## src/rtl/easyaxi_pkg.sv

```systemverilog
// Shared AXI encodings and FSM state types for the easyaxi read-channel demo.
package easyaxi_pkg;

   localparam logic [1:0] BURST_INCR  = 2'b01;
   localparam logic [1:0] RESP_OKAY   = 2'b00;
   localparam logic [1:0] RESP_SLVERR = 2'b10;
   localparam int         BEAT_BYTES  = 4;
   localparam logic [2:0] BEAT_SIZE   = 3'd2;

   typedef enum logic [1:0] {
      M_IDLE,
      M_AR,
      M_R,
      M_DONE
   } mst_state_t;

   typedef enum logic {
      S_IDLE,
      S_DATA
   } slv_state_t;

endpackage

```

## src/rtl/easyaxi_mst.sv

```systemverilog
// AXI read master: issues NUM_TXN fixed INCR bursts, checks every returned beat.
module easyaxi_mst
   import easyaxi_pkg::*;
#(
   parameter int                    ADDR_WIDTH = 32,
   parameter int                    DATA_WIDTH = 32,
   parameter int                    ID_WIDTH   = 4,
   parameter int                    BURST_LEN  = 3,
   parameter int                    NUM_TXN    = 4,
   parameter logic [ADDR_WIDTH-1:0] BASE_ADDR  = 32'h0000_1000,
   parameter int                    CNT_W      = $clog2(NUM_TXN + 1)
) (
   input  logic                  clk,
   input  logic                  rst_n,
   input  logic                  enable,
   output logic                  arvalid,
   input  logic                  arready,
   output logic [ADDR_WIDTH-1:0] araddr,
   output logic [ID_WIDTH-1:0]   arid,
   output logic [7:0]            arlen,
   output logic [2:0]            arsize,
   output logic [1:0]            arburst,
   input  logic                  rvalid,
   output logic                  rready,
   input  logic [DATA_WIDTH-1:0] rdata,
   input  logic [1:0]            rresp,
   input  logic [ID_WIDTH-1:0]   rid,
   input  logic                  rlast,
   output logic                  done,
   output logic                  err,
   output logic [CNT_W-1:0]      txn_cnt
);

   localparam logic [ADDR_WIDTH-1:0] BURST_BYTES = ADDR_WIDTH'((BURST_LEN + 1) * BEAT_BYTES);
   localparam logic [CNT_W-1:0]      LAST_TXN    = CNT_W'(NUM_TXN);
   localparam logic [7:0]            LAST_BEAT   = 8'(BURST_LEN);

   mst_state_t            state, state_nxt;
   logic [CNT_W-1:0]      txn_q;
   logic [7:0]            beat_q;
   logic                  err_q;
   logic                  beat_hs;
   logic                  beat_bad;
   logic [ADDR_WIDTH-1:0] beat_addr;

   // Payload derives only from txn_q, which cannot change while arvalid is high.
   assign araddr  = BASE_ADDR + ADDR_WIDTH'(txn_q) * BURST_BYTES;
   assign arid    = ID_WIDTH'(txn_q);
   assign arlen   = LAST_BEAT;
   assign arsize  = BEAT_SIZE;
   assign arburst = BURST_INCR;

   assign beat_addr = araddr + ADDR_WIDTH'(beat_q) * ADDR_WIDTH'(BEAT_BYTES);
   assign beat_hs   = rvalid && rready;
   assign beat_bad  = (rdata != DATA_WIDTH'(beat_addr)) ||
                      (rresp != RESP_OKAY) ||
                      (rid != arid) ||
                      (rlast != (beat_q == LAST_BEAT));

   always_comb begin
      state_nxt = state;
      arvalid   = 1'b0;
      rready    = 1'b0;
      case (state)
         M_IDLE: begin
            if (txn_q == LAST_TXN)
               state_nxt = M_DONE;
            else if (enable)
               state_nxt = M_AR;
         end
         M_AR: begin
            arvalid = 1'b1;
            if (arready)
               state_nxt = M_R;
         end
         M_R: begin
            rready = 1'b1;
            if (rvalid && rlast)
               state_nxt = M_IDLE;
         end
         M_DONE:  state_nxt = M_DONE;
         default: state_nxt = M_IDLE;
      endcase
   end

   always_ff @(posedge clk or negedge rst_n) begin
      if (!rst_n) begin
         state  <= M_IDLE;
         txn_q  <= '0;
         beat_q <= '0;
         err_q  <= 1'b0;
      end else begin
         state <= state_nxt;
         if (beat_hs) begin
            err_q <= err_q | beat_bad;
            if (rlast) begin
               beat_q <= '0;
               txn_q  <= txn_q + 1'b1;
            end else begin
               beat_q <= beat_q + 8'd1;
            end
         end
      end
   end

   assign done    = (state == M_DONE);
   assign err     = err_q;
   assign txn_cnt = txn_q;

endmodule

```

## src/rtl/easyaxi_slv.sv

```systemverilog
// AXI read slave: accepts one burst at a time, returns address-derived data beats.
module easyaxi_slv
   import easyaxi_pkg::*;
#(
   parameter int ADDR_WIDTH = 32,
   parameter int DATA_WIDTH = 32,
   parameter int ID_WIDTH   = 4
) (
   input  logic                  clk,
   input  logic                  rst_n,
   input  logic                  arvalid,
   output logic                  arready,
   input  logic [ADDR_WIDTH-1:0] araddr,
   input  logic [ID_WIDTH-1:0]   arid,
   input  logic [7:0]            arlen,
   input  logic [2:0]            arsize,
   input  logic [1:0]            arburst,
   output logic                  rvalid,
   input  logic                  rready,
   output logic [DATA_WIDTH-1:0] rdata,
   output logic [1:0]            rresp,
   output logic [ID_WIDTH-1:0]   rid,
   output logic                  rlast
);

   slv_state_t            state, state_nxt;
   logic                  ar_en_q;
   logic [7:0]            beat_q;
   logic [ADDR_WIDTH-1:0] addr_q;
   logic [7:0]            len_q;
   logic [ID_WIDTH-1:0]   id_q;
   logic                  ok_q;
   logic                  ar_hs;

   // ar_en_q keeps arready low while in reset and for the first cycle after release.
   assign arready = ar_en_q && (state == S_IDLE);
   assign ar_hs   = arvalid && arready;
   assign rvalid  = (state == S_DATA);
   assign rdata   = DATA_WIDTH'(addr_q + ADDR_WIDTH'(beat_q) * ADDR_WIDTH'(BEAT_BYTES));
   assign rid     = id_q;
   assign rlast   = rvalid && (beat_q == len_q);
   assign rresp   = ok_q ? RESP_OKAY : RESP_SLVERR;

   always_comb begin
      state_nxt = state;
      case (state)
         S_IDLE:  if (ar_hs) state_nxt = S_DATA;
         S_DATA:  if (rready && rlast) state_nxt = S_IDLE;
         default: state_nxt = S_IDLE;
      endcase
   end

   always_ff @(posedge clk or negedge rst_n) begin
      if (!rst_n) begin
         state   <= S_IDLE;
         ar_en_q <= 1'b0;
         beat_q  <= '0;
      end else begin
         state   <= state_nxt;
         ar_en_q <= 1'b1;
         if (ar_hs)
            beat_q <= '0;
         else if (rvalid && rready)
            beat_q <= rlast ? 8'd0 : beat_q + 8'd1;
      end
   end

   // Only fixed-size INCR bursts are supported; anything else is answered with SLVERR.
   always_ff @(posedge clk) begin
      if (ar_hs) begin
         addr_q <= araddr;
         len_q  <= arlen;
         id_q   <= arid;
         ok_q   <= (arburst == BURST_INCR) && (arsize == BEAT_SIZE);
      end
   end

endmodule

```

## src/rtl/easyaxi_top.sv

```systemverilog
// Back-to-back AXI read master and slave over AR/R; exports completion and error status.
module easyaxi_top
   import easyaxi_pkg::*;
#(
   parameter int                    ADDR_WIDTH = 32,
   parameter int                    DATA_WIDTH = 32,
   parameter int                    ID_WIDTH   = 4,
   parameter int                    BURST_LEN  = 3,
   parameter int                    NUM_TXN    = 4,
   parameter logic [ADDR_WIDTH-1:0] BASE_ADDR  = 32'h0000_1000
) (
   input  logic                         clk,
   input  logic                         rst_n,
   input  logic                         enable,
   output logic                         done,
   output logic                         err,
   output logic [$clog2(NUM_TXN+1)-1:0] txn_cnt
);

   logic                  arvalid;
   logic                  arready;
   logic [ADDR_WIDTH-1:0] araddr;
   logic [ID_WIDTH-1:0]   arid;
   logic [7:0]            arlen;
   logic [2:0]            arsize;
   logic [1:0]            arburst;
   logic                  rvalid;
   logic                  rready;
   logic [DATA_WIDTH-1:0] rdata;
   logic [1:0]            rresp;
   logic [ID_WIDTH-1:0]   rid;
   logic                  rlast;

   easyaxi_mst #(
      .ADDR_WIDTH (ADDR_WIDTH),
      .DATA_WIDTH (DATA_WIDTH),
      .ID_WIDTH   (ID_WIDTH),
      .BURST_LEN  (BURST_LEN),
      .NUM_TXN    (NUM_TXN),
      .BASE_ADDR  (BASE_ADDR),
      .CNT_W      ($clog2(NUM_TXN + 1))
   ) u_mst (
      .clk     (clk),
      .rst_n   (rst_n),
      .enable  (enable),
      .arvalid (arvalid),
      .arready (arready),
      .araddr  (araddr),
      .arid    (arid),
      .arlen   (arlen),
      .arsize  (arsize),
      .arburst (arburst),
      .rvalid  (rvalid),
      .rready  (rready),
      .rdata   (rdata),
      .rresp   (rresp),
      .rid     (rid),
      .rlast   (rlast),
      .done    (done),
      .err     (err),
      .txn_cnt (txn_cnt)
   );

   easyaxi_slv #(
      .ADDR_WIDTH (ADDR_WIDTH),
      .DATA_WIDTH (DATA_WIDTH),
      .ID_WIDTH   (ID_WIDTH)
   ) u_slv (
      .clk     (clk),
      .rst_n   (rst_n),
      .arvalid (arvalid),
      .arready (arready),
      .araddr  (araddr),
      .arid    (arid),
      .arlen   (arlen),
      .arsize  (arsize),
      .arburst (arburst),
      .rvalid  (rvalid),
      .rready  (rready),
      .rdata   (rdata),
      .rresp   (rresp),
      .rid     (rid),
      .rlast   (rlast)
   );

endmodule

```

## config.mk

```make
export PLATFORM = asap7
export DESIGN_NAME = easyaxi_top
export DESIGN_NICKNAME = d
export VERILOG_FILES = /design/src/rtl/easyaxi_pkg.sv /design/src/rtl/easyaxi_mst.sv /design/src/rtl/easyaxi_slv.sv /design/src/rtl/easyaxi_top.sv
export SDC_FILE = /design/constraint.sdc
export NUM_CORES = 1
export LEC_CHECK = 0
export BUFFER_PORTS_ARGS = -buffer_cell BUFx2_ASAP7_75t_R
export CAP_MARGIN = 40
export CORE_ASPECT_RATIO = 0.75
export CORE_UTILIZATION = 40
export CORNER = TC
export CTS_BUF_LIST = BUFx8_ASAP7_75t_R BUFx16f_ASAP7_75t_R
export DETAILED_ROUTE_END_ITERATION = 10
export RECOVER_POWER = 25
export SLEW_MARGIN = 20
export SYNTH_ARGS = -nofsm -noshare
export SYNTH_HDL_FRONTEND = slang
export SYNTH_SLANG_ARGS = --single-unit
```

## constraint.sdc

```tcl
# times in ps, capacitances in fF
create_clock -name clk -period 390 [get_ports clk]
set_input_delay 0 -clock clk [delete_from_list [all_inputs] [get_ports clk]]
set_output_delay 0 -clock clk [all_outputs]
set_load 1 [all_outputs]
```

== Word level (Yosys, flattened, before mapping) ==
Cells that the tools add are included.
W data, S select, Z words.
Cells by class
  reductions and logical operators: 12
  multiplexer cells: 14
  add/subtract/negate cells: 6
  bitwise logic cells: 2
  eq/ne operators: 12
  shift operators: 0
  magnitude comparators: 0
  multipliers: 0
  div/mod/pow operators: 0
Operators by type and width (number)
  $add A32 B10 Y32: 2
  $mux W8: 4
  $ne A32 B32 Y1: 1
  $add A8 B1 Y8 const B: 2
  $eq A8 B2 Y1 const B: 2
  $add A13 B7 Y14 const A: 1
  $mux W2: 4
  $pmux W2 S4: 1
  $logic_and A1 B1 Y1: 6
  $eq A2 B2 Y1 const B: 2
  $mux W1: 4
  $ne A2 B1 Y1 const B: 2
  $add A3 B1 Y3 const B: 1
  $eq A3 B3 Y1 const B: 1
  $ne A3 B2 Y1 const B: 1
  $ne A3 B3 Y1: 1
  $reduce_and A3 Y1: 1
  $eq A2 B1 Y1 const B: 1
  $logic_not A2 Y1: 1
  $logic_or A1 B1 Y1: 2
  $pmux W1 S2: 1
  $reduce_and A2 Y1: 1
  $reduce_bool A2 Y1: 1
  $ne A1 B1 Y1: 1
  other kinds (2): 2
Word-level totals
  latch bits: 0
  memories: 0
  logic and storage cells: 55
  ROM bits: 0
  bits in registers: 59
  memory bits (writable): 0
  input bits: 3
  output and inout bits: 5

== Logic depth before layout (Yosys ltp) ==
  depth after elaboration: 6
  depth in mapped cells: 10
  mapped depth without buffers: 9

== Modules after synthesis ==
Synthesis repeated with hierarchy kept, for this count alone.
Second synthesis, totals
  cell total of the unflattened synthesis: 512
  area total of the unflattened synthesis: 65.173 µm²
Modules (own cells, without submodules)
  easyaxi_slv: sequential area each 16.913 µm², times used 1, cells each 341, area an instance 45.023 µm²
  easyaxi_mst: sequential area each 5.307 µm², times used 1, cells each 171, area an instance 20.150 µm²

== Worst setup path before layout ==
Ideal clock, no wire load.
  path type: register to register
  from: register u_mst.beat_q[2]
  to: register u_mst.err_q (netlist: u_mst.err)
  stages on the path, launching flop included: 11
  data arrival time: 343.9 ps
  path slack: 38.1 ps
  period minus slack after synthesis: 351.9 ps
  library setup time: 8.0 ps
  cell sequence: DFFASRHQNx1 -> BUFx2 -> OR2x2 -> INVx1 -> FAx1 -> XNOR2x2 -> XNOR2x2 -> XNOR2x2 -> AND5x1 -> AND5x1 -> AOI22x1
Between the ends
  word-level cells in the longest chain between the ends: 5
  elaborated cells on any way between the ends: 7
Ends and longest elaborated chain
  start: declaration: RTL line easyaxi_mst.sv:40  | logic [7:0] beat_q;
  start signal: assignment: RTL line easyaxi_mst.sv:100  | beat_q <= beat_q + 8'd1;
  $add A32 B10 Y32: RTL line easyaxi_mst.sv:53  | assign beat_addr = araddr + ADDR_WIDTH'(beat_q) * ADDR_WIDTH'(BEAT_BYTES);
  $ne A32 B32 Y1: RTL line easyaxi_mst.sv:55  | assign beat_bad = (rdata != DATA_WIDTH'(beat_addr)) ||
  $logic_or A1 B1 Y1: RTL line easyaxi_mst.sv:56  | (rresp != RESP_OKAY) ||
  $logic_or A1 B1 Y1 (*): RTL line easyaxi_mst.sv:57  | (rid != arid) ||
  $or A1 B1 Y1 (*): RTL line easyaxi_mst.sv:95  | err_q <= err_q | beat_bad;
  end signal: assignment: RTL line easyaxi_mst.sv:95
  end: declaration: RTL line easyaxi_mst.sv:41  | logic err_q;
Mark *: on every way between the ends. The rest lies on a longest branch, timed or not.
A chain may end at the register's enable or synchronous reset.

== Worst setup path in the final report ==
  from: register u_slv.id_q[0] (netlist: u_slv.rid[0])
  to: register u_mst.err_q (netlist: u_mst.err)
Between the ends
  word-level cells in the longest chain between the ends: 4
Ends and longest elaborated chain
  start: declaration: RTL line easyaxi_slv.sv:31  | logic [ID_WIDTH-1:0] id_q;
  start signal: assignment: RTL line easyaxi_slv.sv:73  | id_q <= arid;
  $ne A3 B3 Y1: RTL line easyaxi_mst.sv:57
  $logic_or A1 B1 Y1: RTL line easyaxi_mst.sv:56
  $logic_or A1 B1 Y1: RTL line easyaxi_mst.sv:57
  $or A1 B1 Y1: RTL line easyaxi_mst.sv:95
Every way passes these cells.

==> results.md <==
- The run finished with clean final reports.
- The congestion estimate from routability-driven global placement came to between 0.5 and 0.6.
- The first-pass GRT wire length is about 700 um.
- Detailed placement ended at an HPWL of 331 um.
- For this run, global-route usage on M4 was measured as 1.71%.
- On the final layout, the worst clock skew is 2.66 ps.
- The clock latency reported for the late side of the worst-skew pair is 47 ps.
- The via count of the first global-routing pass was ~1500.
- After detailed routing, the average wire length per cell comes to 1.66 um.
- Of all cell types, the one taking the most synthesized area is DFFASRHQNx1.
- The clock input transition at the sequential cells of the worst setup and hold paths is 19 ps.
- The first-pass iteration count of the detailed router is 3.
- The total routing resource utilization after global routing is 5.70%.
- The number of nets at the end of the flow is between 200 and 250.
- The CTS buffer count is 3.
- The kind of critical path is register to register.
- The die boundary height is 8.93 um.
- The mapped cell area is 25.6 um^2.
- In the final routing, the length of wire on M2 measures 211 um.
- The placement row count is 25.
- Post-CTS timing repair inserted 0 buffers for setup.
- Input and output buffers added on the ports amount to 7.
- The synthesis-to-layout area growth is 15.9%.
- Along the worst path, the maximum fanout reaches 3.
- In the synthesized netlist the dominant register cell turns out to be DFFASRHQNx1.
- The post-cts sizing count is 0.
- The layer flagged by global routing as most heavily used is M2.
- The repair_antennas step left the layout with diodes totalling 0.
- The count of boundary I/O pins is 8.
- For this run, the slowest stage of the critical path takes approximately 64 ps.
- With fillers left out, the area of the finished cells amounts to 29.7 um^2.
- After the first detailed-routing iteration, the DRC count stood at 26.
- The number of violations of the max-capacitance limit is 0.
- The type of origin of the critical path is a register.
- Setup repair after global routing left no endpoint under its margin.
- The longest clock path from root to sink contains 2 buffers.
- STA classifies the critical path endpoint as a register.
- Dividing total power by cell area gives a power density of 14400 nW/um^2.
- The instance area at placement is ~29 um^2.
- Of the post-synthesis cell area, the dominant cell type holds 35.5%.
- CTS built an H-tree with a depth of 1.
- Synthesis produced a netlist whose cell count is roughly 180.
- The fraction of M2 tracks used by global routing is 15.4%.
- The remaining antenna violation count is 0.
- The core region is 62.0 um^2.
- The number of warnings printed during yosys synthesis is 1.
- At the worst endpoint, the required time is roughly 430 ps.
- The static leakage power is 22.4 nW.
- The final route contains 1674 vias.
- The die extent in x is 11.2 um.
- In the final layout, the share of cells above drive strength 1 is between 30% and 40%.
- The number of hold violations in the final report is 0.
- The detail-routed via count per cell is 6.32.
- At the pin with the least slew margin, the transition time is 110 ps.
- The critical path goes through OR2x2 -> INVx1 -> FAx1 -> XNOR2x2 -> XNOR2x2 -> XNOR2x2 -> AND5x1 -> AND5x1 -> AOI22x1.
- The post-route fraction of the period consumed by the critical path is 88.8%.
- The M3 wire length is between 150 and 200 um.
- The time the worst path needs with I/O delays and setup is 346 ps.
- Sequential elements use 38.9% of the synthesized area.
- The maximum clock frequency is 2890 MHz.
- By count the netlist is led by DFFASRHQNx1 (24), XNOR2x2 (21), INVx1 (17).
- The synthesized design contains 27 register bits.
- The leftover overflow at the end of global routing is 0.
- The total length of routed M4 wires is 33 um.
- In this run, post-CTS hold repair placed 4 buffers.
- In the synthesized netlist the async set-or-reset flop fraction comes to 88.9%.
- The maximum number of pins on one net before global-route repair is 25.
- In the routed design, unresolved DRC markers number 0.
- Global routing used around a tenth of the available M3 tracks.
- Yosys attributes the largest share of cell area to DFFASRHQNx1 (35%), XNOR2x2 (13%), AND3x1 (3.8%).
- The tree is rooted in a BUFx8.
- The most repeated cell in the gate-level netlist after synthesis is DFFASRHQNx1.
- CTS saw 27 sinks.
- The type of the worst min-delay path is input port to register.
- The mean cell area of the mapped netlist is 0.145 um^2.
- The worst ir drop on vdd is 3.99 mV.
- The worst setup slack for register-to-register paths is 44 ps.
- The worst slew margin relative to its limit is between 60% and 70%.
- Setup total negative slack on the finished layout was measured at 0 ps.
- The unique cell type count in the Yosys netlist is 32.
- On the critical path, the stage with the largest delay is an instance of DFFHQNx1.
- TritonCTS built the clock tree.
- The routed design has around 440 um of wire.
- In this design, the critical path's most frequently occurring cell is XNOR2x2.
- Once the floorplan was initialized, standard cells occupied 41.4% of the core.
- The max-slew violation total from the final report was 0.
- The floorplan step defined a die boundary enclosing 100 um^2.
- The data arrival time of the critical path is 386 ps.
- Setup violations remaining at the end of the flow were counted as 0.
final timing paths:
check                                            start                     endpoint  cells after the start
worst max register to register  u_slv.rid[0]$_DFFE_PP_        u_mst.err$_DFFE_PN0P_                      9
min in group asynchronous                        rst_n  u_mst.beat_q[5]$_DFFE_PN0P_                      4
worst max-delay path            u_slv.rid[0]$_DFFE_PP_        u_mst.err$_DFFE_PN0P_                      9
worst min-delay path                            enable   u_mst.state[0]$_DFFE_PN0P_                      4
worst min register to register   u_mst.err$_DFFE_PN0P_        u_mst.err$_DFFE_PN0P_                      1
max in group asynchronous                        rst_n   u_mst.state[0]$_DFFE_PN0P_                      4
flip-flops by register name, indices dropped and copies added (netlist names):
| register | flops |
|---|---|
| u_mst.beat_q | 8 |
| u_slv.beat_q | 8 |
| u_slv.rid | 3 |
| u_mst.state | 2 |
| u_slv.rvalid | 1 |
| u_mst.txn_cnt | 3 |
| u_mst.err | 1 |
| u_slv.ar_en_q | 1 |
worst max-delay path, delay by kind of cell, from the launching register on:
family | cells | cell delay (ps)
adder cells (fa/ha/maj) | 1 | 35
flip-flops | 1 | 64
XOR/XNOR | 3 | 100
AO/OA/AOI/OAI | 1 | 14
AND/OR/NAND/NOR | 3 | 114
buffers and inverters | 1 | 13
routing by layer:
layer,vias to the layer above,share of wire (%)
M7,-,0
M6,0,0
M5,0,0.91
M4,7,7.5
M3,65,43
M2,960,48
M1,642,-
power by group:
group,leakage [nW],total (W),internal [W],switching (W)
registers,4.61,0.000138,0.000106,0.0000319
clock network,1.23,0.0000710,0.0000437,0.0000273
logic,16.6,0.000220,0.000129,0.0000916
total,22.4,0.000429,0.000278,0.000151
final cells by class:
cell class | instances | area [um^2]
tie | 25 | 1.09
multi-input combinational | 121 | 14.0
clock buffer | 4 | 0.846
tap | 50 | 1.46
fill | 337 | 32.3
timing repair buffer | 20 | 1.59
sequential | 27 | 9.97
inverter | 18 | 0.802
cell usage in the layout (no fill, tap or decap), types with 5 or more instances in the layout:
cell type and n:
INVx1 17, BUFx2 11, OA21x2 8, MAJx2 6, XNOR2x2 21, DFFASRHQNx1 24
OR2x2 8, TIEHIx1 25, AND3x1 11, AND5x1 5, BUFx3 9, OAI21x1 6
OA211x2 5, NAND2x1 11, OR3x1 9
cell families (layout without fill, tap and decap cells):
| kind of cell | after synthesis | in the layout | synth area share [%] |
|---|---|---|---|
| buf+inv | 28 | 42 | 6.48 |
| flops | 27 | 27 | 38.9 |
| xor+xnor | 25 | 25 | 15.6 |
| compound gates | 25 | 25 | 10.9 |
| other cells | 1 | 25 | 0.171 |
| simple gates | 63 | 63 | 23.2 |
| fa+ha+maj | 8 | 8 | 4.66 |
through the flow:
stage	hold slack, ps	total power (W)	instances	setup WS, ps	utilization (%)
after floorplan	-21.2	0.000334	201	38.1	-
final	12.4	0.000429	265	43.7	48.0
after global placement	21.9	0.000360	257	50.6	46.1
after CTS	11.3	0.000433	265	42.0	48.0
after global routing	10.5	0.000446	265	32.9	48.0
after detailed placement	21.9	0.000360	257	46.2	46.1
Power figures use the tool's default switching activity.
